<file path="config.mk">
export PLATFORM = asap7
export DESIGN_NAME = prog_loader
export DESIGN_NICKNAME = d
export VERILOG_FILES = /design/src/rtl/loader_pkg.sv /design/src/rtl/prog_loader_uart_rx.sv /design/src/rtl/prog_loader.sv
export SDC_FILE = /design/constraint.sdc
export NUM_CORES = 1
export LEC_CHECK = 0
export BUFFER_PORTS_ARGS = -buffer_cell BUFx2_ASAP7_75t_R
export CORE_MARGIN = 2
export CORE_UTILIZATION = 25
export CORNER = BC
export CTS_CLUSTER_SIZE = 24
export DETAILED_ROUTE_END_ITERATION = 16
export PLACE_DENSITY = 0.53
export RECOVER_POWER = 25
export SLEW_MARGIN = 25
export SYNTH_ARGS = -nofsm -noshare
export SYNTH_HDL_FRONTEND = slang
export SYNTH_SLANG_ARGS = --single-unit
</file>
<file path="constraint.sdc">
# times in ps, capacitances in fF
create_clock -name clock -period 260 [get_ports clock]
set_input_delay 26 -clock clock [delete_from_list [all_inputs] [get_ports clock]]
set_output_delay 26 -clock clock [all_outputs]
set_load 0.5 [all_outputs]
</file>
<file path="src/rtl/loader_pkg.sv">
// Shared types and constants for the serial program loader.
package loader_pkg;

  // Loader FSM states; StCsum is only reachable in checksum builds.
  typedef enum logic [2:0] {
    StIdle,
    StLenLo,
    StLenHi,
    StData,
    StCsum,
    StDone,
    StErr
  } loader_state_e;

  localparam int unsigned LEN_BYTES      = 2;
  localparam int unsigned BYTES_PER_WORD = 4;

  // Clock cycles per UART bit, rounded to nearest.
  function automatic int unsigned baud_div(input int unsigned clk_hz, input int unsigned baud);
    return (clk_hz + baud / 2) / baud;
  endfunction

endpackage

</file>
<file path="src/rtl/prog_loader_uart_rx.sv">
// 8N1 UART receiver: two-flop synchronizer, mid-bit sampling, glitch-rejecting start bit.
module uart_rx
  import loader_pkg::*;
#(
  parameter int unsigned CLK_HZ = 23_000_000,
  parameter int unsigned BAUD   = 115200
) (
  input  logic       clock,
  input  logic       reset_n,
  input  logic       rxd,
  output logic       byte_valid,
  output logic [7:0] byte_data,
  output logic       frame_err
);

  localparam int unsigned Div  = baud_div(CLK_HZ, BAUD);
  localparam int unsigned CntW = (Div > 2) ? $clog2(Div) : 1;
  localparam logic [CntW-1:0] CntFull = CntW'(Div - 1);
  localparam logic [CntW-1:0] CntHalf = CntW'(Div / 2 - 1);

  typedef enum logic [1:0] {RxIdle, RxStart, RxData, RxStop} rx_state_e;

  rx_state_e       state_q, state_d;
  logic            sync1_q, sync2_q, prev_q;
  logic [CntW-1:0] cnt_q, cnt_d;
  logic [2:0]      bit_idx_q, bit_idx_d;
  logic [7:0]      shreg_q, shreg_d;
  logic            valid_q, valid_d;
  logic            err_q, err_d;

  // Next-state: a start needs a falling edge, so a line held low after a
  // framing error cannot retrigger until it returns high.
  always_comb begin
    state_d   = state_q;
    cnt_d     = cnt_q + CntW'(1);
    bit_idx_d = bit_idx_q;
    shreg_d   = shreg_q;
    valid_d   = 1'b0;
    err_d     = 1'b0;
    unique case (state_q)
      RxIdle: begin
        cnt_d = '0;
        if (prev_q && !sync2_q) state_d = RxStart;
      end
      RxStart: begin
        if (cnt_q == CntHalf) begin
          cnt_d     = '0;
          bit_idx_d = '0;
          state_d   = sync2_q ? RxIdle : RxData;
        end
      end
      RxData: begin
        if (cnt_q == CntFull) begin
          cnt_d     = '0;
          shreg_d   = {sync2_q, shreg_q[7:1]};
          bit_idx_d = bit_idx_q + 3'd1;
          if (bit_idx_q == 3'd7) state_d = RxStop;
        end
      end
      RxStop: begin
        if (cnt_q == CntFull) begin
          cnt_d   = '0;
          state_d = RxIdle;
          valid_d = sync2_q;
          err_d   = !sync2_q;
        end
      end
      default: state_d = RxIdle;
    endcase
  end

  // Synchronizer and receiver state.
  always_ff @(posedge clock or negedge reset_n) begin
    if (!reset_n) begin
      sync1_q   <= 1'b1;
      sync2_q   <= 1'b1;
      prev_q    <= 1'b1;
      state_q   <= RxIdle;
      cnt_q     <= '0;
      bit_idx_q <= '0;
      shreg_q   <= '0;
      valid_q   <= 1'b0;
      err_q     <= 1'b0;
    end else begin
      sync1_q   <= rxd;
      sync2_q   <= sync1_q;
      prev_q    <= sync2_q;
      state_q   <= state_d;
      cnt_q     <= cnt_d;
      bit_idx_q <= bit_idx_d;
      shreg_q   <= shreg_d;
      valid_q   <= valid_d;
      err_q     <= err_d;
    end
  end

  assign byte_valid = valid_q;
  assign byte_data  = shreg_q;
  assign frame_err  = err_q;

endmodule

</file>
<file path="src/rtl/prog_loader.sv">
// Serial program loader: receives a length-prefixed image over UART and writes
// it word by word into the instruction memory while holding the CPU in reset.
// Optional feature: define PROG_LOADER_CHECKSUM_EN to require a trailing XOR
// checksum byte before the image is declared done.
module prog_loader
  import loader_pkg::*;
#(
  parameter int unsigned CLK_HZ = 23_000_000,
  parameter int unsigned BAUD   = 115200,
  parameter int unsigned ADDR_W = 14
) (
  input  logic              clock,
  input  logic              reset_n,
  input  logic              start,
  input  logic              uart_rxd,
  output logic              imem_we,
  output logic [ADDR_W-1:0] imem_addr,
  output logic [31:0]       imem_wdata,
  output logic              cpu_hold,
  output logic              done,
  output logic              error,
  output logic [ADDR_W:0]   words_loaded
);

  localparam logic [16:0] MaxWords = 17'(1) << ADDR_W;

  logic       rx_valid;
  logic [7:0] rx_data;
  logic       rx_ferr;

  uart_rx #(
    .CLK_HZ (CLK_HZ),
    .BAUD   (BAUD)
  ) u_rx (
    .clock      (clock),
    .reset_n    (reset_n),
    .rxd        (uart_rxd),
    .byte_valid (rx_valid),
    .byte_data  (rx_data),
    .frame_err  (rx_ferr)
  );

  loader_state_e     state_q, state_d;
  logic [7:0]        len_lo_q, len_lo_d;
  logic [15:0]       n_q, n_d;
  logic [1:0]        byte_idx_q, byte_idx_d;
  logic [23:0]       asm_q, asm_d;
  logic [ADDR_W-1:0] addr_q, addr_d;
  logic [31:0]       wdata_q, wdata_d;
  logic              we_q, we_d;
  logic [ADDR_W:0]   words_q, words_d;
  logic              done_q, done_d;
  logic              error_q, error_d;
  logic              hold_q, hold_d;
`ifdef PROG_LOADER_CHECKSUM_EN
  logic [7:0]        csum_q, csum_d;
`endif

  logic [16:0]     n_rx;
  logic [ADDR_W:0] words_inc;
  logic            last_word;
  loader_state_e   st_finish;

  assign n_rx      = {1'b0, rx_data, len_lo_q};
  assign words_inc = words_q + (ADDR_W + 1)'(1);
  assign last_word = (17'(words_inc) == {1'b0, n_q});
`ifdef PROG_LOADER_CHECKSUM_EN
  assign st_finish = StCsum;
`else
  assign st_finish = StDone;
`endif

  // Next-state: start overrides everything, including a coincident byte.
  always_comb begin
    state_d    = state_q;
    len_lo_d   = len_lo_q;
    n_d        = n_q;
    byte_idx_d = byte_idx_q;
    asm_d      = asm_q;
    addr_d     = addr_q;
    wdata_d    = wdata_q;
    we_d       = 1'b0;
    words_d    = words_q;
`ifdef PROG_LOADER_CHECKSUM_EN
    csum_d     = csum_q;
`endif
    if (start) begin
      state_d    = StLenLo;
      words_d    = '0;
      addr_d     = '0;
      byte_idx_d = '0;
`ifdef PROG_LOADER_CHECKSUM_EN
      csum_d     = '0;
`endif
    end else begin
      unique case (state_q)
        StLenLo: begin
          if (rx_ferr) begin
            state_d = StErr;
          end else if (rx_valid) begin
            len_lo_d = rx_data;
            state_d  = StLenHi;
          end
        end
        StLenHi: begin
          if (rx_ferr) begin
            state_d = StErr;
          end else if (rx_valid) begin
            n_d = {rx_data, len_lo_q};
            if (n_rx == 17'd0)         state_d = st_finish;
            else if (n_rx > MaxWords)  state_d = StErr;
            else                       state_d = StData;
          end
        end
        StData: begin
          // Address and count advance as the strobe ends, keeping them stable during it.
          if (we_q) begin
            words_d = words_inc;
            addr_d  = addr_q + ADDR_W'(1);
            if (last_word) state_d = st_finish;
          end
          if (rx_ferr) begin
            state_d = StErr;
          end else if (rx_valid) begin
`ifdef PROG_LOADER_CHECKSUM_EN
            csum_d = csum_q ^ rx_data;
`endif
            if (byte_idx_q == 2'(BYTES_PER_WORD - 1)) begin
              we_d       = 1'b1;
              wdata_d    = {rx_data, asm_q};
              byte_idx_d = '0;
            end else begin
              asm_d      = {rx_data, asm_q[23:8]};
              byte_idx_d = byte_idx_q + 2'd1;
            end
          end
        end
`ifdef PROG_LOADER_CHECKSUM_EN
        StCsum: begin
          if (rx_ferr) begin
            state_d = StErr;
          end else if (rx_valid) begin
            state_d = (rx_data == csum_q) ? StDone : StErr;
          end
        end
`endif
        default: ;
      endcase
    end
    done_d  = (state_d == StDone);
    error_d = (state_d == StErr);
    hold_d  = (state_d == StLenLo) || (state_d == StLenHi) || (state_d == StData) ||
              (state_d == StCsum) || (state_d == StErr);
  end

  // Loader state and registered outputs.
  always_ff @(posedge clock or negedge reset_n) begin
    if (!reset_n) begin
      state_q    <= StIdle;
      len_lo_q   <= '0;
      n_q        <= '0;
      byte_idx_q <= '0;
      asm_q      <= '0;
      addr_q     <= '0;
      wdata_q    <= '0;
      we_q       <= 1'b0;
      words_q    <= '0;
      done_q     <= 1'b0;
      error_q    <= 1'b0;
      hold_q     <= 1'b0;
`ifdef PROG_LOADER_CHECKSUM_EN
      csum_q     <= '0;
`endif
    end else begin
      state_q    <= state_d;
      len_lo_q   <= len_lo_d;
      n_q        <= n_d;
      byte_idx_q <= byte_idx_d;
      asm_q      <= asm_d;
      addr_q     <= addr_d;
      wdata_q    <= wdata_d;
      we_q       <= we_d;
      words_q    <= words_d;
      done_q     <= done_d;
      error_q    <= error_d;
      hold_q     <= hold_d;
`ifdef PROG_LOADER_CHECKSUM_EN
      csum_q     <= csum_d;
`endif
    end
  end

  assign imem_we      = we_q;
  assign imem_addr    = addr_q;
  assign imem_wdata   = wdata_q;
  assign cpu_hold     = hold_q;
  assign done         = done_q;
  assign error        = error_q;
  assign words_loaded = words_q;

endmodule

</file>
# --- Yosys cells after proc, flatten, opt, wreduce, memory -nomap -nowiden ---
# Index checks and enable logic that the tools add are counted.
word_totals:
  wordCells: 119
  output_inout_bits: 65
  input_bits: 4
  reg_bits: 144
classes:
  mux: 44
  reduce_logical: 22
  bitwise_logic: 3
  order_cmp: 1
  n_addsub: 5
  n_eq_ne: 23
op_table:
  columns: ["cell", "n"]
  rows:
  - ["two-way mux 15 bit", 3]
  - ["two-way mux 14 bit", 3]
  - ["two-way mux 3 bit", 12]
  - ["case mux 8 bit (3 select lines)", 1]
  - ["two-way mux 2 bit", 11]
  - ["zero test 17 bit", 1]
  - ["== test 15 x 16 -> 1 bit", 1]
  - ["> comparator 16 x 15 -> 1 bit (second input constant)", 1]
  - ["two-way mux 8 bit", 2]
  - ["adder 15 x 1 -> 15 bit (second input constant)", 1]
  - ["AND reduction 5 bit", 3]
  - ["adder 14 x 1 -> 14 bit (second input constant)", 1]
  - ["== test 3 x 2 -> 1 bit (second input constant)", 4]
  - ["== test 3 bit (second input constant)", 4]
  - ["!= test 2 x 1 -> 1 bit (second input constant)", 5]
  - ["two-way mux 1 bit", 9]
  - ["case mux 3 bit (3 select lines)", 1]
  - ["adder 8 x 1 -> 8 bit (second input constant)", 1]
  - ["== test 8 x 7 -> 1 bit (second input constant)", 1]
  - ["== test 8 bit (second input constant)", 1]
  - ["case mux 2 bit (4 select lines)", 1]
  - ["AND reduction 4 bit", 2]
  - ["nonzero test 2 bit", 4]
  - ["== test 2 bit (second input constant)", 3]
  - ["14 further kinds", 22]

# --- Logic depth before layout (Yosys ltp) ---
# Gate-level depths: netlist of run 1.
logic_depth:
  ltp_word: 12
  ltp_mapped: 11
  mapped_depth_nobuf: 8

# --- Modules after synthesis ---
# A second synthesis of run 1 with hierarchy kept.
unflattened:
  cells_unflattened: 710
  area_unflattened_um2: 106.798
modules_own_cells:
  columns: ["module", "n_inst", "seq_area_each_um2", "cells_each", "area_each_um2"]
  rows:
  - ["prog_loader", 1, 44.731, 593, 88.501]
  - ["uart_rx", 1, 9.856, 117, 18.298]

# --- Worst setup path before layout of run 1 ---
# Ideal clock, no wire load.
synth_path:
  path_kind: "reg-to-reg"
  startpoint: "register words_q[2], in the netlist words_loaded[2]"
  endpoint: "register done_q, in the netlist done"
  stages_incl_launch_ff: 10
  arrival_ps: 269.8
  required_time_ps: 245.1
  n_path_buf: 2
  period_less_slack_ps: 284.7
  setup_slack_ps: -24.7
  setup_ps: 14.9
  cell_sequence: "DFFASRHQNx1 > OR4x1 > BUFx3 > OR3x1 > BUFx6f > XNOR2x2 > AND5x1 > AND5x1 > AO221x2 > AND4x2"
synth_between:
  elab_chain_len: 8
synth_lines:
  columns: ["element", "line", "text"]
  rows:
  - ["from (decl)", "prog_loader.sv:51", "logic [ADDR_W:0] words_q, words_d;"]
  - ["from (signal assigned)", "prog_loader.sv:183", "words_q <= words_d;"]
  - ["adder 15 x 1 -> 15 bit", "prog_loader.sv:65", "assign words_inc = words_q + (ADDR_W + 1)'(1);"]
  - ["== test 15 x 16 -> 1 bit", "prog_loader.sv:66", "assign last_word = (17'(words_inc) == {1'b0, n_q});"]
  - ["two-way mux 3 bit", "prog_loader.sv:120", "if (last_word) state_d = st_finish;"]
  - ["two-way mux 3 bit", "prog_loader.sv:117", "if (we_q) begin"]
  - ["two-way mux 3 bit", "prog_loader.sv:122", "if (rx_ferr) begin"]
  - ["case mux 3 bit (3 select lines)", "prog_loader.sv:96", "unique case (state_q)"]
  - ["two-way mux 3 bit", "prog_loader.sv:87", "if (start) begin"]
  - ["== test 3 bit", "prog_loader.sv:150", "done_d = (state_d == StDone);"]
  - ["via done_d", "prog_loader.sv:52", "logic done_q, done_d;"]
  - ["to (signal assigned)", "prog_loader.sv:184", "done_q <= done_d;"]
  - ["to (decl)", "prog_loader.sv:52", null]
# The timed path passes the listed nets, and every way through them passes these cells.
# A chain may end at the register's enable or synchronous reset.

# --- Worst setup path after layout of run 1 ---
layout_path:
  startpoint: "register words_q[1], in the netlist words_loaded[1]"
  endpoint: "register done_q, in the netlist done"
# Same word-level chain as after synthesis.

==> results.toml, run 1 <==
[run_status]
status = "finished, violations left"
failed_checks = "setup timing"

[clock_network]
cts.sinks = 144
cts_tree = "done"
clk_latency_ps = 64
root_buffer = "BUFx4"
clkTransAtPathRegs_ps = 12
cts-buffers-inserted = 17
cts_buffer_depth = 2
cts_max_level = 4

[power_and_ir_drop]
p_comb_frac = 0.083
clock_power_share = 0.526
p_seq_frac = 0.391
ir_drop_mv = 4.83
power_per_cell_area_nw_per_um2 = 11700
p_int_uw = 1050
p_sw_uw = 458
switching_share = 0.304
leakage_uw = 0.0744

[logic_synthesis]
ys_seq_area_frac = 0.517
synth.distinct_cells = 41
synthCells = 696
ys_warn_count = 1
synth_top_area_frac = 0.517
synth_area_per_cell_um2 = 0.152
synth_top_area_cell = "DFFASRHQNx1"
synthFlopType = "DFFASRHQNx1"
async_reset_ff_frac = 1.00
syn-cell-area_um2 = 106
synth_area_leaders = "DFFASRHQNx1 (52%), AOI21x1 (5.5%), NAND2x1 (5.3%)"
synth-seq-cells = 144

[drt]
routed_via_density = 6.19
first_pass_iters = 3
dr_total_vias = 6883
dr_wl_m3_um = 1120
drtAntennaViolNets = 0
drt-total-wl_um = 2180
drc = 0
drtIter0Drc = 186
drt-m2-wl_um = 895
wl_m4_um = 99
wl_per_cell_um = 1.96

[grt]
grt_pass1_wl_um = 3450
grt-ovfl-total = 0
first_global_vias = 6267
grt_max_degree = 81
grt_usage = 0.0442

[setup_path]
start_kind = "flop"
path_cells = "OR5x1, BUFx6f, OA211x2, NOR3x1, AND5x1, AND5x1, AO221x2, AND4x2"
slowest_stage = "DFFASRHQNx1"
worstReg2RegStart = "words_loaded[1]"
critical_path_required_ps = 309
crit_buf_inv = 1
crit_top_cell = "AND5x1"
crit_end = "done"
slowest_delay_ps = 45
worst-path-stages = 8
worst_ep_arrival_time_ps = 315
endpoint_kind = "flop"
rrSetupSlack_ps = -6
r2r_end = "done"
startpoint = "words_loaded[1]"
cp_max_fo = 9
path_delay_family = "simple AND/OR/NAND/NOR gates"
r2r_cells = 8
crit_type = "flop to flop"

[final_layout]
fin_area_um2 = 129
final_cell_mix = "DFFASRHQNx1 (144), TIEHIx1 (144), INVx1 (88), BUFx2 (82), NAND2x1 (64)"
drive_gt1_frac = 0.353
syn2layout_area_growth_pct = 21.9
n_antenna_cell = 0
final_nets = 954

[sta]
hold_viol_final = 0
worstMarginPinSlew_ps = 279
fin_ws_ps = -6.47
rsz0062_at_grt = "true"
setup_violations = 2
finClkSkew_ps = 5.00
final.setup.tns_ps = -12.0
drv_slew = 0
fmax_ghz = 3.75
fin_crit_ps = 266
fin_crit_sh = 1.02
relSlewSlack = 0.127

[floorplan]
core_um2 = 414
die_w_um = 24.6
die_area_um2 = 603
fp.dieH_um = 24.6
placementRows = 75
ios = 69
start_util = 0.255

[placement]
placed_area_um2 = 123
gp_congestion = 0.538
hpwl_um = 1620
io_buffers = 68

[job]
drv_cap = 0

[worst_hold_path]
hold_path_class = "primary input to asynchronous set/reset pin"
-- cell families after synthesis --
kind of cell	after synthesis	share of synthesized area
simple gates	253	0.221
xor+xnor	30	0.0457
flops	144	0.517
other cells	1	0.000414
compound gates	140	0.149
buf+inv	128	0.0667
-- flip-flops by register name, indices dropped and copies added (netlist names) --
signal and flops:
asm_q 24, byte_idx_q 2, cpu_hold 1, done 1
error 1, imem_addr 14, imem_wdata 32, imem_we 1
len_lo_q 8, n_q 16, state_q 3, u_rx.bit_idx_q 3
u_rx.byte_data 8, u_rx.byte_valid 1, u_rx.cnt_q 8, u_rx.frame_err 1
u_rx.prev_q 1, u_rx.state_q 2, u_rx.sync1_q 1, u_rx.sync2_q 1
words_loaded 15
-- power groups by stage --
stage          combinational (uW)  sequential [uW]  clock [uW]
2_1_floorplan                 103              595           0
3_3_place_gp                  124              603           0
3_5_place_dp                  125              603           0
4_1_cts                       128              590         807
5_1_grt                       133              591         836
6_report                      125              590         793
-- final cells by class --
cell class	count	area, um^2
Fill cell	1914	286
Tap cell	150	4.37
Multi-Input combinational cell	423	44.0
Tie cell	144	6.30
Sequential cell	144	54.6
Clock inverter	11	1.20
Clock buffer	20	3.85
Inverter	89	3.92
Timing Repair Buffer	131	10.6
-- what timing repair did --
| item | CTS | global route |
|---|---|---|
| pin swaps | 9 | 2 |
| hold buffers | 10 | 0 |
| cloned | 0 | 0 |
| endpoints found under the hold margin | 51 | 0 |
| gates resized for setup | 3 | 0 |
| setup endpoints to repair | 2 | 2 |
| setup buffers | 2 | 0 |
-- synthesized netlist by cell type, types with 9 or more instances --
cell / number
DFFASRHQNx1: 144
INVx1: 88
NAND2x1: 64
AND2x2: 63
AOI21x1: 50
OA21x2: 45
BUFx2: 34
AND3x1: 33
OR3x1: 28
XNOR2x2: 26
OAI21x1: 19
OR2x2: 16
OR4x1: 11
AO21x1: 10
AND4x1: 9
OA211x2: 9
-- worst reg2reg max path, stage delays in order, from the launching register on --
cell,delay (ps)
DFFASRHQNx1,45
OR5x1,41
BUFx6f,19
OA211x2,26
NOR3x1,10
AND5x1,30
AND5x1,30
AO221x2,26
AND4x2,25
-- per-layer routing --
metal  share of wire  GRT usage
M5             0.026     0.0136
M4             0.046     0.0118
M7                 0          0
M2              0.41     0.0994
M3              0.52     0.0904
M6                 0          0
-- worst min-delay path by stage --
stage / from / end / slack [ps] / cells after the start
floorplan: reset_n / u_rx.prev_q / 0.2 / 0
global placement: uart_rxd / u_rx.sync1_q / 28 / 1
detailed placement: uart_rxd / u_rx.sync1_q / 28 / 1
CTS: reset_n / imem_wdata[20] / 2 / 4
global route: reset_n / imem_wdata[20] / 3 / 4
finish: reset_n / imem_wdata[20] / 4 / 4
-- stage by stage --
step	cells	hold slack (ps)	setup WS, ps	power (uW)	util
after global placement	1069	28.3	-8.66	727	0.297
after CTS	1112	1.74	-6.64	1530	0.312
after floorplan	839	0.208	-19.3	698	-
final	1112	4.38	-6.47	1510	0.311
after global routing	1112	3.40	-11.6	1560	0.311
after detailed placement	1069	28.5	-10.1	727	0.297
Note: power is estimated with default switching activity, not from simulation.
==> run 2, diff against run 1 <==
==> constraint.sdc (replaced) <==
# times in ps, capacitances in fF
create_clock -name clock -period 217 [get_ports clock]
set_input_delay 21.7 -clock clock [delete_from_list [all_inputs] [get_ports clock]]
set_output_delay 21.7 -clock clock [all_outputs]
set_load 0.5 [all_outputs]
==> run 2 against run 1 <==
The flow still finishes with violations (setup timing). Largest cell class unchanged. Worst hold slack improved by 0.14 ps. Critical path type unchanged. Highest routed layer unchanged. Count of clock-buffer cells in the layout rose by 1. Via count rose by 4.0%. Core utilization rose by 1.4 points.
==> results.toml, run 2 (same netlist as run 1, synthesis figures left out) <==
[run_status]
status = "finished, violations left"
failed_checks = "setup timing"

[setup_path]
start_kind = "flop"
crit_type = "flop to flop"
critical_path_required_ps = 265
slowest_stage = "DFFASRHQNx1"
cp_max_fo = 8
worst_ep_arrival_time_ps = 317
path_cells = "OR5x1, BUFx6f, OR3x4, AND4x1, AND5x1, AND5x1, AO221x2, BUFx6f, INVx3, AND3x4"
slowest_delay_ps = 46
endpoint_kind = "flop"

[job]
drv_cap = 0

[sta]
holdWs_ps = 4.52
setup_violations = 9
fin_crit_sh = 1.24
drv_slew = 0
hold_viol_final = 0
relSlewSlack = 0.292
fin_crit_ps = 270
final.setup.tns_ps = -265
worstMarginPinSlew_ps = 227
finClkSkew_ps = 3.85
rsz0062_at_grt = "true"
fin_ws_ps = -52.6
fmax_ghz = 3.71

[power_and_ir_drop]
p_seq_frac = 0.381
clock_power_share = 0.529
power_per_cell_area_nw_per_um2 = 13700
p_sw_uw = 556
p_comb_frac = 0.090
ir_drop_mv = 4.94
switching_share = 0.302
p_int_uw = 1280
leakage_uw = 0.0835

[clock_network]
cts.sinks = 144
cts-buffers-inserted = 17
cts_tree = "done"
cts_max_level = 4
clkTransAtPathRegs_ps = 12
clk_latency_ps = 64
root_buffer = "BUFx4"
cts_buffer_depth = 2

[drt]
drtAntennaViolNets = 0
wl_per_cell_um = 1.92
routed_via_density = 6.11
drtIter0Drc = 125
drc = 0
first_pass_iters = 4
dr_total_vias = 7160
drt-total-wl_um = 2250

[final_layout]
n_antenna_cell = 0
largest_reg_flops = 32
syn2layout_area_growth_pct = 27.3
drive_gt1_frac = 0.393
fill_cells = 1900
final_nets = 1013
final_cell_mix = "DFFASRHQNx1 (144), TIEHIx1 (144), BUFx3 (98), INVx1 (86), BUFx2 (81)"
layoutNonFillerInstCount = 1172
final_core_util = 0.325

[floorplan]
start_util = 0.255
die_w_um = 24.6
ios = 69
die_area_um2 = 603
fp.dieH_um = 24.6
placementRows = 75
core_um2 = 414

[placement]
io_buffers = 68
gp_congestion = 0.535
hpwl_um = 1660
place_inst = 1120

[grt]
grt_usage = 0.0455
first_global_vias = 6527
grt_pass1_wl_um = 3550
grt_max_degree = 61
grt-ovfl-total = 0

[worst_hold_path]
hold_path_class = "primary input to flop"
## run 2: changes by cell type in the layout (fill, tap and decap cells not counted), sizes merged
cell	delta
BUF	+59
CKINVDC	-1
INV	+1
OA21	+1
## run 2: repair_timing
action | CTS | global route
hold endpoints to repair | 63 | 0
setup buffers | 5 | 5
pin swaps | 17 | 17
endpoints found under the setup margin | 9 | 29
cloned | 0 | 1
resized for setup | 5 | 6
hold buffers | 10 | 0
## run 2: per-layer routing
metal  wire length, um  vias to the layer above  global-route usage
M3                1180                      216              0.0943
M7                   0                        -                   0
M6                   0                        0                   0
M4                 108                       62              0.0117
M2                 908                     4130               0.102
M1                   -                     2752                   -
M5                  55                        0              0.0130
## run 2: worst max-delay path, delay by kind of cell (launching register included)
family / cells / cell delay (ps)
AND/OR/NAND/NOR: 6 / 139
flip-flops: 1 / 46
buffers and inverters: 3 / 38
AO/OA/AOI/OAI: 1 / 28
## run 2: layout make-up
type                       count  area [um^2]  area share
multi-input combinational    424         44.2       0.328
tie                          144         6.30      0.0468
tap                          150         4.37      0.0325
timing repair buffer         189         16.1       0.120
sequential                   144         54.6       0.406
clock inverter                11        0.948     0.00705
clock buffer                  21         4.02      0.0299
inverter                      89         3.95      0.0294
## run 2: path summary, 6_finish.rpt
path | startpoint | slack [ps] | to | cells past startpoint
min in group asynchronous | reset_n | 14 | imem_wdata[20] | 5
max in group asynchronous | reset_n | 116 | imem_addr[6] | 5
setup / recovery | words_loaded[0] | -53 | error | 10
hold reg to reg | u_rx.sync1_q | 31 | u_rx.sync2_q | 1
hold / removal | uart_rxd | 5 | u_rx.sync1_q | 5
setup reg to reg | words_loaded[0] | -53 | error | 10
## run 2: power groups by stage
stage	logic (uW)	clock network (uW)	registers, uW
floorplan	123	0	713
global placement	164	0	717
detailed placement	163	0	717
CTS	168	989	701
global route	176	1020	703
finish	165	974	702
## run 2: stage by stage
step	setup slack, ps	cell area [um^2]	power [uW]
floorplan	-62.3	112	836
global placement	-51.7	128	881
detailed placement	-51.6	128	880
CTS	-53.5	134	1860
global route	-58.7	134	1900
finish	-52.6	134	1840
==> run 3, diff against run 2 <==
--- a/config.mk
+++ b/config.mk
@@ -9,7 +9,7 @@
 export CORE_MARGIN = 2
 export CORE_UTILIZATION = 25
 export CORNER = BC
-export CTS_CLUSTER_SIZE = 24
+export CTS_CLUSTER_SIZE = 10
 export DETAILED_ROUTE_END_ITERATION = 16
 export PLACE_DENSITY = 0.53
 export RECOVER_POWER = 25
@@ -17,3 +17,4 @@
 export SYNTH_ARGS = -nofsm -noshare
 export SYNTH_HDL_FRONTEND = slang
 export SYNTH_SLANG_ARGS = --single-unit
+export TNS_END_PERCENT = 30
==> constraint.sdc (replaced) <==
# times in ps, capacitances in fF
create_clock -name clock -period 220 [get_ports clock]
set_input_delay 22 -clock clock [delete_from_list [all_inputs] [get_ports clock]]
set_output_delay 22 -clock clock [all_outputs]
set_load 0.5 [all_outputs]
==> run 3 against run 2 <==
The run still ends with setup timing unresolved. Register-to-register slack better by 6 ps. Worst hold slack better by 0.97 ps. Count of clock-buffer cells in the layout grew 3. Critical path depth decreased by 2. Sequential power down 1%. Fmax is 1.3% higher. Cell area about the same. Routed wire length down 1.5%. Worst setup slack improved by 6.4 ps. Sequential share of layout area hardly changed. Clock power rose by 8%. Combinational power about the same. Critical path type unchanged. Highest routed layer unchanged.
==> results.toml, run 3 (same netlist as run 1, synthesis figures left out) <==
[run_status]
status = "finished, violations left"
failed_checks = "setup timing"

[floorplan]
start_util = 0.255
die_w_um = 24.6
fp.dieH_um = 24.6
core_um2 = 414
ios = 69
placementRows = 75
die_area_um2 = 603

[drt]
drtIter0Drc = 143
dr_wl_m3_um = 1140
routed_via_density = 6.09
first_pass_iters = 4
drt-total-wl_um = 2220
drtAntennaViolNets = 0
wl_per_cell_um = 1.91
drc = 0
wl_m4_um = 115
drt-m2-wl_um = 889
dr_total_vias = 7087

[setup_path]
slowest_delay_ps = 46
endpoint_kind = "flop"
slowest_stage = "DFFASRHQNx1"
crit_type = "flop to flop"
start_kind = "flop"
worst_ep_arrival_time_ps = 314
cp_max_fo = 7
path_cells = "OR5x1, BUFx3, OA211x2, NOR3x1, AND5x1, AND5x1, AO221x2, AND4x2"
critical_path_required_ps = 268
crit_top_cell = "AND5x1"

[placement]
hpwl_um = 1650
gp_congestion = 0.542
io_buffers = 68
place_inst = 1110
placed_area_um2 = 127
dp_slack_ps = -46.2

[sta]
finClkSkew_ps = 4.12
fmax_ghz = 3.76
fin_ws_ps = -46.1
worstMarginPinSlew_ps = 236
drv_slew = 0
relSlewSlack = 0.261
hold_viol_final = 0
fin_crit_sh = 1.21
setup_violations = 7
fin_crit_ps = 266
rsz0062_at_grt = "true"

[final_layout]
regArea_um2 = 54.6
n_antenna_cell = 0
drive_gt1_frac = 0.389
multi_input_area_um2 = 44.2
final_nets = 1005
largest_reg_flops = 32
layoutNonFillerInstCount = 1164
final_cell_mix = "DFFASRHQNx1 (144), TIEHIx1 (144), BUFx3 (88), INVx1 (86), BUFx2 (83)"
fill_cells = 1945
fin_area_um2 = 135
syn2layout_area_growth_pct = 27.3
final_core_util = 0.325

[clock_network]
cts_tree = "done"
cts_max_level = 4
cts.sinks = 144
clkTransAtPathRegs_ps = 12
root_buffer = "BUFx4"
clk_latency_ps = 64
cts_buffer_depth = 2
cts-buffers-inserted = 17

[power_and_ir_drop]
ir_drop_mv = 6.99
power_per_cell_area_nw_per_um2 = 14200
power.total_uw = 1910
leakage_uw = 0.0827

[grt]
grt_usage = 0.0448
grt_max_degree = 61
grt_pass1_wl_um = 3500
grt-ovfl-total = 0
first_global_vias = 6469

[job]
drv_cap = 0

[worst_hold_path]
hold_path_class = "primary input to flop"
## run 3: cell count changes in the layout (fill, tap and decap cells not counted)
cell	change
BUFx2	+2
CKINVDCx5p33	+1
INVx5	-1
BUFx6f	-1
BUFx3	-10
INVx3	-4
INVx4	+1
BUFx4f	+1
BUFx8	-1
BUFx12	+4
## run 3: power breakdown
group          internal, uW  leakage, uW  total [uW]  switching (uW)
clock                   631      0.00513        1050             421
combinational          59.4       0.0618         163             103
sequential              672       0.0158         693            20.6
## run 3: repair_timing
item / in CTS / in global routing
pin swaps: 15 / 11
setup buffers: 2 / 8
hold endpoints to repair: 91 / 0
gates cloned: 0 / 1
hold buffers: 11 / 0
gates resized for setup: 2 / 7
setup endpoints to repair: 9 / 35
## run 3: final timing paths
check | start | endpoint | slack (ps) | cells after the start
setup / recovery | words_loaded[0] | done | -46 | 8
max in group asynchronous | reset_n | imem_addr[1] | 116 | 5
setup reg to reg | words_loaded[0] | done | -46 | 8
hold / removal | start | imem_addr[5] | 5 | 5
min in group asynchronous | reset_n | u_rx.cnt_q[4] | 17 | 5
hold reg to reg | u_rx.sync1_q | u_rx.sync2_q | 32 | 1
## run 3: layer usage
layer  part of all wire  track usage
M6                    0            0
M3                 0.51       0.0897
M4                0.052       0.0122
M5                0.034       0.0157
M7                    0            0
M2                 0.40        0.101
## run 3: area by class of cell
type,instances,area share
clock inverter,8,0.00715
timing repair buffer,181,0.114
tap,150,0.0325
multi-input combinational,424,0.328
clock buffer,24,0.0356
inverter,89,0.0294
tie,144,0.0468
sequential,144,0.406
## run 3: per-stage QoR
stage	TNS [ps]	hold WS (ps)
floorplan	-424	-3.79
global placement	-197	23.4
detailed placement	-200	23.4
CTS	-204	1.47
global route	-261	2.51
finish	-216	5.48
## run 3: critical path, delay by kind of cell (launching register included)
| family | cells | cell delay (ps) |
|---|---|---|
| buffers and inverters | 1 | 21 |
| DFF | 1 | 46 |
| and+or+nand+nor | 5 | 133 |
| AOI/OAI and AO/OA | 2 | 49 |
